[src/rtl/hazard_stall_ctrl.sv]
// Pipeline hazard stall/flush controller: load-use stalls, taken-branch flushes and
// data-memory wait freezes, with Mealy outputs and a saturating stall-cycle counter.
module hazard_stall_ctrl #(
  parameter int LU_CYCLES = 1,
  parameter int FLUSH_CYC = 1,
  parameter int CNT_W     = 16
) (
  input  logic             clk,
  input  logic             reset,
  input  logic             ID_EX_MemRead_In,
  input  logic [4:0]       ID_EX_Rt_In,
  input  logic [4:0]       IF_ID_Rs_In,
  input  logic [4:0]       IF_ID_Rt_In,
  input  logic             Branch_Taken_In,
  input  logic             Mem_Busy_In,
  input  logic             Stall_Clr_In,
  output logic             PCWrite_Out,
  output logic             IF_IDWrite_Out,
  output logic             ID_EX_Bubble_Out,
  output logic             IF_Flush_Out,
  output logic [CNT_W-1:0] Stall_Count_Out
);

  typedef enum logic [1:0] {RUN, LU_HOLD, MEM_WAIT, FLUSH} state_t;

  localparam logic [2:0] LU_INIT = 3'(LU_CYCLES - 1);
  localparam logic [1:0] FL_INIT = 2'(FLUSH_CYC - 1);

  state_t           r_state, w_state_next;
  logic [2:0]       r_lu_cnt, w_lu_cnt_next;
  logic [1:0]       r_fl_cnt, w_fl_cnt_next;
  logic [CNT_W-1:0] r_stall_cnt;
  logic             w_lu;
  logic             w_pcw, w_ifid, w_bubble, w_flush;

  assign w_lu = ID_EX_MemRead_In && (ID_EX_Rt_In != 5'd0) &&
                ((ID_EX_Rt_In == IF_ID_Rs_In) || (ID_EX_Rt_In == IF_ID_Rt_In));

  always_comb begin
    w_state_next  = r_state;
    w_lu_cnt_next = r_lu_cnt;
    w_fl_cnt_next = r_fl_cnt;
    w_pcw         = 1'b0;
    w_ifid        = 1'b0;
    w_bubble      = 1'b0;
    w_flush       = 1'b0;
    // A memory freeze wins in every state and discards any pending lu/flush work.
    if (Mem_Busy_In) begin
      w_pcw         = 1'b1;
      w_ifid        = 1'b1;
      w_state_next  = MEM_WAIT;
      w_lu_cnt_next = 3'd0;
      w_fl_cnt_next = 2'd0;
    end else begin
      case (r_state)
        RUN, MEM_WAIT: begin
          w_state_next = RUN;
          if (Branch_Taken_In) begin
            w_flush = 1'b1;
            if (FL_INIT != 2'd0) begin
              w_state_next  = FLUSH;
              w_fl_cnt_next = FL_INIT;
            end
          end else if (w_lu) begin
            w_pcw    = 1'b1;
            w_ifid   = 1'b1;
            w_bubble = 1'b1;
            if (LU_INIT != 3'd0) begin
              w_state_next  = LU_HOLD;
              w_lu_cnt_next = LU_INIT;
            end
          end
        end
        LU_HOLD: begin
          w_pcw    = 1'b1;
          w_ifid   = 1'b1;
          w_bubble = 1'b1;
          if (r_lu_cnt <= 3'd1) begin
            w_state_next  = RUN;
            w_lu_cnt_next = 3'd0;
          end else begin
            w_lu_cnt_next = r_lu_cnt - 3'd1;
          end
        end
        FLUSH: begin
          w_flush = 1'b1;
          if (r_fl_cnt <= 2'd1) begin
            w_state_next  = RUN;
            w_fl_cnt_next = 2'd0;
          end else begin
            w_fl_cnt_next = r_fl_cnt - 2'd1;
          end
        end
      endcase
    end
  end

  always_ff @(posedge clk or negedge reset) begin
    if (!reset) begin
      r_state  <= RUN;
      r_lu_cnt <= 3'd0;
      r_fl_cnt <= 2'd0;
    end else begin
      r_state  <= w_state_next;
      r_lu_cnt <= w_lu_cnt_next;
      r_fl_cnt <= w_fl_cnt_next;
    end
  end

  // Outputs are gated by reset so the pipe runs normally while reset is held.
  assign PCWrite_Out      = reset & w_pcw;
  assign IF_IDWrite_Out   = reset & w_ifid;
  assign ID_EX_Bubble_Out = reset & w_bubble;
  assign IF_Flush_Out     = reset & w_flush;

  always_ff @(posedge clk or negedge reset) begin
    if (!reset) begin
      r_stall_cnt <= '0;
    end else if (Stall_Clr_In) begin
      r_stall_cnt <= '0;
    end else if (PCWrite_Out && (r_stall_cnt != {CNT_W{1'b1}})) begin
      r_stall_cnt <= r_stall_cnt + 1'b1;
    end
  end

  assign Stall_Count_Out = r_stall_cnt;

endmodule

[config.mk]
export PLATFORM = ihp-sg13g2
export DESIGN_NAME = hazard_stall_ctrl
export DESIGN_NICKNAME = d
export VERILOG_FILES = /design/src/rtl/hazard_stall_ctrl.sv
export SDC_FILE = /design/constraint.sdc
export NUM_CORES = 1
export LEC_CHECK = 0
export ABC_CLOCK_PERIOD_IN_PS = 1500
export BUFFER_PORTS_ARGS = -buffer_cell sg13g2_buf_2
export CAP_MARGIN = 20
export CELL_PAD_IN_SITES_DETAIL_PLACEMENT = 0
export CELL_PAD_IN_SITES_GLOBAL_PLACEMENT = 1
export CORE_MARGIN = 22
export CORE_UTILIZATION = 39
export CTS_CLUSTER_DIAMETER = 120
export DETAILED_ROUTE_END_ITERATION = 10
export PLACE_DENSITY = 0.79
export SLEW_MARGIN = 15
export SYNTH_ARGS = -nofsm -noshare
export SYNTH_HDL_FRONTEND = slang
export SYNTH_SLANG_ARGS = --single-unit
[constraint.sdc]
create_clock -name clk -period 1.5 [get_ports clk]
set_input_delay 0.15 -clock clk [delete_from_list [all_inputs] [get_ports clk]]
set_output_delay 0.15 -clock clk [all_outputs]
set_load 0.02 [all_outputs]
==> results.toml, run 1 <==
[clock_network]
clk_latency_ns = 0.18
clock-sinks = 16
numCtsBuffers = 5
cts.clk_slew.worst_paths_ns = 0.05
cts_tree = "built"
h-tree-depth = 2
cts_resized = 0
ctsLongestPathBuffers = 2
cts-root-buf = "buf_2"

[critical_path]
path_buf_inv = 0
r2r_start = "Stall_Count_Out[0]"
required_ns = 1.57
crit_chain = "nand4_1 > nor4_1 > a221oi_1 > nor2b_2 > and4_1 > mux2_1"
crit_fanout = 5
reg2reg_to = "Stall_Count_Out[6]"
r2r_setup_slack_ns = 0.13
slowest_delay_ns = 0.27
cp_slowest_cell = "a221oi_1"
arrival_ns = 1.44
start_kind = "flip-flop"
path_class = "flip-flop to flip-flop"
worstRegToRegCells = 6
crit_family = "simple AND/OR/NAND/NOR gates"
setup.worst_path.end_class = "flip-flop"

[yosys]
ys.warnings.count = 1
ys_ff_latch = 16
syn_area_per_cell_um2 = 16.1
ys_seq_area_share_pct = 42.4
synth_comb_area_leader = "simple AND/OR/NAND/NOR gates"
synth.distinct_cells = 25
syn_area_mm2 = 0.00185
synthesis.nets = 136
synth-xor-area-share_pct = 13.4
synthSimpleGateAreaFrac_pct = 28.9
synth.area.mux_share_pct = 2.95
synth_compound_area_share_pct = 8.35
syn-instance-count = 115

[global_route]
grt_first_pass_wirelength_um = 6090
grt_pass1_vias = 940
antenna_found_initial = 0
overflow = 0
grt_max_degree = 9
grt_use_total_pct = 4.49

[sta]
max_freq_mhz = 732
fin_skew_ns = 0.00430
post-route-period-util_pct = 91.0
setup_violations = 0
relSlewSlack_pct = 82.5
finalHoldViolCount = 0
drv_fanout = 0
rsz0062_at_grt = "false"
finalSetupTns_ns = 0
period_minus_slack_ns = 1.37
worst_pin_slew_ns = 0.438
drv_slew = 0

[final_layout]
final_nets = 189
layout_common_cells = "46 x buf_2, 16 x dfrbpq_1, 12 x xor2_1, 10 x nor2_1, 8 x buf_1"
largest_reg_flops = 16
fillers = 287
final_util_pct = 49.3
layout_commonest_cell = "buf_2"
syn2layout_area_growth_pct = 24.6
antennaDiodeCount = 0
drive_above_1_share_pct = 28.9
seq_area_um2 = 784
multi_input_area_um2 = 989

[route]
dr.pass1.iters = 4
antenna_left = 0
route.detailed.drc = 0
drtIter0Drc = 45
drt-total-wl_um = 4150
routed_via_density = 5.88
wl_per_cell_um = 25.0
dr_total_vias = 976

[floorplanning]
dieArea_mm2 = 0.0127
die_w_um = 113
io_pins = 41
fp.dieH_um = 113
taps = 0
core_area_mm2 = 0.00467
start_util_pct = 39.5
rows = 18

[hold_path]
hold_path.class = "input pin to flip-flop"
holdPathEnd = "Stall_Count_Out[3]"
hold-path-cell-count = 2
holdCritStartpoint = "Stall_Clr_In"

[place]
gp_congestion = 0.584
dp_hpwl_um = 3390
io_buffers = 40

[run]
cap_violations = 0

[power]
peakVddDrop_mv = 2.18
power.density_mw_per_mm2 = 358
leakage_nw = 156

[status]
run_status = "finished clean"
==> report_power, final <==
group	internal [W]	total [W]	switching (W)
Combinational	0.0000416	0.0000874	0.0000457
Sequential	0.000578	0.000580	0.00000235
Clock	0.0000658	0.000157	0.0000911
==> synth_stat cells <==
library cell	number	area [µm²]
nor2_1	10	72.6
o21ai_1	6	54.4
and2_1	5	45.4
or3_1	3	38.1
nand2_1	2	14.5
nand3b_1	6	76.2
buf_4	1	14.5
and4_1	2	29.0
a221oi_1	3	43.5
nor2b_1	7	63.5
inv_1	7	38.1
nand3_1	4	36.3
xor2_1	12	174
buf_1	3	21.8
nor3_1	2	18.1
and3_1	2	25.4
dfrbpq_1	16	784
a22oi_1	1	10.8
or4_1	1	14.5
nand4_1	5	54.4
a21oi_1	5	45.4
xnor2_1	5	72.6
nor4_1	3	32.7
mux2_1	3	54.4
nor2b_2	1	12.7
==> through the flow <==
| step | total power [W] | instances | hold slack (ns) | instance area [µm²] | setup slack, ns |
|---|---|---|---|---|---|
| 6_report | 0.000824 | 166 | 0.104 | 2300 | 0.135 |
| 3_3_place_gp | 0.000673 | 157 | 0.296 | 2220 | 0.0650 |
| 5_1_grt | 0.000850 | 166 | 0.0954 | 2300 | 0.00614 |
| 4_1_cts | 0.000829 | 162 | 0.0964 | 2260 | 0.0513 |
| 3_5_place_dp | 0.000675 | 157 | 0.301 | 2220 | 0.0133 |
| 2_1_floorplan | 0.000632 | 115 | 0.247 | 1850 | 0.140 |
==> how the worst max path moves through the flow <==
stage,from,to,slack [ns],depth (start not counted)
floorplan,Stall_Count_Out[8],Stall_Count_Out[6],0.14,6
global route,Stall_Count_Out[1],Stall_Count_Out[6],0.006,6
global placement,ID_EX_Rt_In[0],Stall_Count_Out[10],0.06,7
finish,Stall_Count_Out[0],Stall_Count_Out[6],0.13,6
CTS,Stall_Count_Out[0],Stall_Count_Out[10],0.05,6
detailed placement,ID_EX_Rt_In[1],Stall_Count_Out[10],0.01,7
==> timing repair <==
action	CTS	global route
setup endpoints to repair	0	10
hold buffers	0	0
setup buffers	0	4
==> logic make-up (layout without fill, tap and decap cells) <==
| logic type | after synthesis | in the layout |
|---|---|---|
| xor gates and xnor gates | 17 | 17 |
| AOI/OAI and AO/OA | 15 | 15 |
| buffers and inverters | 11 | 62 |
| muxes | 3 | 3 |
| and+or+nand+nor | 53 | 53 |
| DFF | 16 | 16 |
==> per-layer routing <==
metal	vias up	routed length, µm	track usage [%]
Metal4	0	11	0
Metal3	4	1760	6.81
Metal2	454	2380	11.8
Metal1	518	-	-
Metal5	-	0	0
==> cell type report <==
type / count / share of cell area, %
clock buffers: 5 / 1.97
multi-input cells: 88 / 43.0
inverters: 7 / 1.66
flip-flops and latches: 16 / 34.1
repair buffers: 50 / 19.3
==> worst register-to-register path, delay by kind of cell (launching register included) <==
kind               cells  stage delay, ns
AOI/OAI and AO/OA      1            0.27
DFF                    1            0.22
muxes                  1            0.15
and+or+nand+nor        4            0.60
Note: power is estimated with default switching activity, not from simulation.
==> run 2: changes to the inputs <==
Settings changed: CORE_MARGIN 22 to 24, PLACE_DENSITY 0.79 to 0.84.
==> run 2 against run 1 <==
  * Clock skew rose by 0.0013 ns
  * Clock power is essentially flat
  * Non-clock buffer count is 4 higher
  * Maximum frequency down 3.0%
  * Utilization is 3.5 points higher
  * Sequential share of layout area down 0.37 points
==> results.toml, run 2 (synthesis results as in run 1) <==
[power]
peakVddDrop_mv = 1.30
total_power_w = 0.000826
leakage_nw = 140
power.density_mw_per_mm2 = 355

[route]
wl_metal4_um = 43
top_layer_used = "Metal5"
route.detailed.drc = 0
dr_total_vias = 1012
routed_via_density = 5.95
routed-wl-metal3_um = 1700
wl_per_cell_um = 25.9
metal2_length_um = 2660
drtIter0Drc = 59
drt-total-wl_um = 4400
antenna_left = 0
dr.pass1.iters = 4

[global_route]
overflow = 0
antenna_found_initial = 0
grt_pass1_vias = 984
grt_max_degree = 9
grt_first_pass_wirelength_um = 6740
grt_use_total_pct = 4.56

[clock_network]
ctsHoldBuffers = 0
h-tree-depth = 2
cts.clk_slew.worst_paths_ns = 0.05
cts_tree = "built"
cts_setup_buffers = 0
cts-root-buf = "buf_2"
cts_resized = 0
ctsLongestPathBuffers = 2
clock-sinks = 16
clk_latency_ns = 0.19
numCtsBuffers = 5

[sta]
drv_fanout = 0
max_freq_mhz = 710
drv_slew = 0
relSlewSlack_pct = 89.6
post-route-period-util_pct = 93.9
hold_ws_ns = 0.191
finalHoldViolCount = 0
layout_setup_ws_ns = 0.0922
worst_pin_slew_ns = 0.261
period_minus_slack_ns = 1.41
setup_violations = 0
fin_skew_ns = 0.00559

[place]
gp_congestion = 0.503
dp_hpwl_um = 3620
io_buffers = 40
dp_cells = 159
dp_slack_ns = 0.0688

[run]
cap_violations = 0

[critical_path]
crit_fanout = 6
r2r_start = "Stall_Count_Out[7]"
required_ns = 1.56
crit_start = "Stall_Count_Out[7]"
path_class = "flip-flop to flip-flop"
arrival_ns = 1.47
start_kind = "flip-flop"
setup.worst_path.end_class = "flip-flop"

[final_layout]
final_nets = 193
layout_common_cells = "48 x buf_2, 16 x dfrbpq_1, 12 x xor2_1, 11 x buf_1, 10 x nor2_1"
largest_reg_flops = 16
syn2layout_area_growth_pct = 25.9
antennaDiodeCount = 0
layout_commonest_cell = "buf_2"
stdcell_count = 170
final_util_pct = 52.7
drive_above_1_share_pct = 28.8

[floorplanning]
fp.dieH_um = 117
io_pins = 41
die_w_um = 117
dieArea_mm2 = 0.0136
taps = 0
start_util_pct = 41.9
core_area_mm2 = 0.00441
rows = 17

[status]
run_status = "finished clean"

[hold_path]
hold_path.class = "input pin to async pin"
run 2: cell count changes in the layout (fill, tap and decap cells not counted), sizes merged:
cell / previous run / this run
buf: 55 / 59
run 2: worst max-delay path, cell delays in order (launching register included):
cell and delay (ns):
dfrbpq_1 0.23, nand4_1 0.07, buf_2 0.10, nor4_1 0.05
a221oi_1 0.26, buf_1 0.13, nand3b_1 0.12, buf_2 0.13
or3_1 0.13, a21oi_1 0.07
run 2: through the flow:
step / area (µm²) / TNS [ns]
3_3_place_gp: 2230 / 0
6_report: 2330 / 0
5_1_grt: 2330 / -0.0133
3_5_place_dp: 2230 / 0
2_1_floorplan: 1850 / 0
4_1_cts: 2280 / 0
run 2: area by class of cell:
type	instances	area, µm²
multi-input cells	88	989
fillers	263	2080
clock buffers	5	45.4
flip-flops and latches	16	784
repair buffers	54	470
inverters	7	38.1
run 2: final timing paths:
path                                       end  cells after the start  slack [ns]
setup reg to reg           Stall_Count_Out[11]                      9        0.09
hold / removal             Stall_Count_Out[15]                      1        0.19
setup / recovery           Stall_Count_Out[11]                      9        0.09
min in group clk           Stall_Count_Out[15]                      3        0.21
max in group asynchronous   Stall_Count_Out[8]                      3        0.88
hold reg to reg            Stall_Count_Out[15]                      2        0.34
run 2: layer usage:
metal   vias up  GRT usage (%)
Metal5        -              0
Metal4        2              0
Metal3       13           6.40
Metal2      466           12.6
Metal1      531              -
run 2: report_power, final:
| part | internal (W) | switching, W |
|---|---|---|
| clock | 0.0000658 | 0.0000915 |
| combinational | 0.0000425 | 0.0000463 |
| sequential | 0.000578 | 0.00000229 |
| total | 0.000686 | 0.000140 |
==> run 3: changes to the inputs <==
Settings changed: ABC_CLOCK_PERIOD_IN_PS 1500 to 1740, CAP_MARGIN 20 to 5, CORE_UTILIZATION 39 to 42, PLACE_DENSITY 0.84 to 0.9, SETUP_SLACK_MARGIN set to 0.5.
Clock period 1.5 ns to 1.74 ns, I/O delays scaled along.
==> run 3 against run 2 <==
  * Clock skew up 0.011 ns
  * Via count up 15%
  * Clock power about the same
  * Cell count up 20%
  * Utilization up 14 points
  * Global-route usage up 0.80 points
  * Setup slack better by 0.32 ns
  * Die area down 4.2%
  * Maximum frequency up 6.3%
  * Largest cell class unchanged
==> results.toml, run 3 (synthesis results as in run 1) <==
[status]
run_status = "finished clean"

[route]
routed_via_density = 5.69
antenna_left = 0
wl_per_cell_um = 24.6
drt-total-wl_um = 5030
dr.pass1.iters = 4
metal2_length_um = 2690
drtIter0Drc = 97
dr_total_vias = 1161
wl_metal4_um = 255
route.detailed.drc = 0
routed-wl-metal3_um = 2080

[place]
dpl_cell_area_mm2 = 0.00224
dp_cells = 158
gp_congestion = 0.569
io_buffers = 40
dp_hpwl_um = 3520

[power]
peakVddDrop_mv = 1.94
power.density_mw_per_mm2 = 278
leakage_nw = 100

[critical_path]
r2r_start = "Stall_Count_Out[2]"
crit_family = "simple AND/OR/NAND/NOR gates"
crit_chain = "nand4_1 > nor4_2 > a221oi_1 > buf_2 > nor2b_2 > buf_1 > nand3_1 > mux2_1"
r2r_setup_slack_ns = 0.42
required_ns = 1.81
reg2reg_to = "Stall_Count_Out[5]"
crit_fanout = 5
path_class = "flip-flop to flip-flop"
arrival_ns = 1.40
worstRegToRegCells = 8
slowest_delay_ns = 0.22
cp_slowest_cell = "nand4_1"
setup.worst_path.end_class = "flip-flop"
path_buf_inv = 2
crit_start = "Stall_Count_Out[2]"
start_kind = "flip-flop"

[sta]
hold_ws_ns = 0.157
drv_fanout = 0
relSlewSlack_pct = 89.1
rsz0062_at_grt = "true"
fin_skew_ns = 0.0162
post-route-period-util_pct = 76.1
worst_pin_slew_ns = 0.272
period_minus_slack_ns = 1.32
finalHoldViolCount = 0
drv_slew = 0
setup_violations = 0
max_freq_mhz = 755
finalSetupTns_ns = 0

[floorplanning]
io_pins = 41
core_area_mm2 = 0.00401
taps = 0
rows = 16
fp.dieH_um = 114
start_util_pct = 46.1
dieArea_mm2 = 0.0131
die_w_um = 114

[hold_path]
hold-path-cell-count = 2
hold_path.class = "input pin to flip-flop"
holdPathEnd = "Stall_Count_Out[11]"
holdCritStartpoint = "Stall_Clr_In"

[global_route]
overflow = 0
grt_first_pass_wirelength_um = 7390
grt_pass1_vias = 1125
antenna_found_initial = 0
grt_use_total_pct = 5.36
grt_max_degree = 9

[final_layout]
layout_commonest_cell = "buf_2"
layout_common_cells = "49 x buf_2, 42 x buf_1, 15 x dfrbpq_2, 12 x xor2_1, 9 x nor2_1"
stdcell_count = 204
antennaDiodeCount = 0
stdcell_area_mm2 = 0.00266
final_nets = 225
largest_reg_flops = 16
fillers = 199
drive_above_1_share_pct = 35.3
syn2layout_area_growth_pct = 44.2

[clock_network]
cts_tree = "built"
ctsLongestPathBuffers = 2
cts.clk_slew.worst_paths_ns = 0.06
clk_latency_ns = 0.20
numCtsBuffers = 5
h-tree-depth = 2
cts-root-buf = "buf_2"
clock-sinks = 16

[run]
cap_violations = 0
-- run 3: worst reg2reg max path: cells and delay by family (launching register included) --
kind	cells	stage delay [ns]
DFF	1	0.19
and+or+nand+nor	4	0.57
muxes	1	0.15
buffers and inverters	2	0.20
AOI/OAI and AO/OA	1	0.10
-- run 3: power by group --
part	internal (W)	switching, W	total [W]
logic	0.0000386	0.0000426	0.0000812
registers	0.000499	0.000000760	0.000500
clock network	0.0000696	0.0000880	0.000158
-- run 3: worst max-delay path by stage --
stage | endpoint | cells after the start
floorplan | Stall_Count_Out[6] | 6
global placement | Stall_Count_Out[10] | 7
detailed placement | Stall_Count_Out[10] | 7
CTS | Stall_Count_Out[6] | 6
global route | Stall_Count_Out[15] | 8
finish | Stall_Count_Out[5] | 8
-- run 3: per-stage QoR --
step	utilization, %	setup slack, ns	total power [W]
2_1_floorplan	-	0.433	0.000547
3_3_place_gp	56.0	0.286	0.000581
3_5_place_dp	56.0	0.195	0.000584
4_1_cts	63.3	0.467	0.000739
5_1_grt	66.5	0.359	0.000764
6_report	66.5	0.415	0.000739
-- run 3: per-layer routing --
| layer | part of all wire, % | track usage [%] |
|---|---|---|
| Metal5 | 0 | 0 |
| Metal4 | 5.1 | 0.148 |
| Metal3 | 41 | 7.63 |
| Metal2 | 53 | 14.5 |
-- run 3: cell type report --
type / instances / area, µm² / share of cell area, %
Inverter: 7 / 38.1 / 1.43
Sequential cell: 16 / 811 / 30.4
Timing Repair Buffer: 86 / 728 / 27.3
Multi-Input combinational cell: 88 / 1030 / 38.6
Clock buffer: 7 / 59.9 / 2.25
-- run 3: repair_timing --
| action | 4_1_cts | 5_1_grt |
|---|---|---|
| pin swaps | 7 | 11 |
| setup buffers | 27 | 12 |
| endpoints found under the setup margin | 17 | 18 |
| resized for setup | 6 | 7 |
| hold buffers | 0 | 0 |
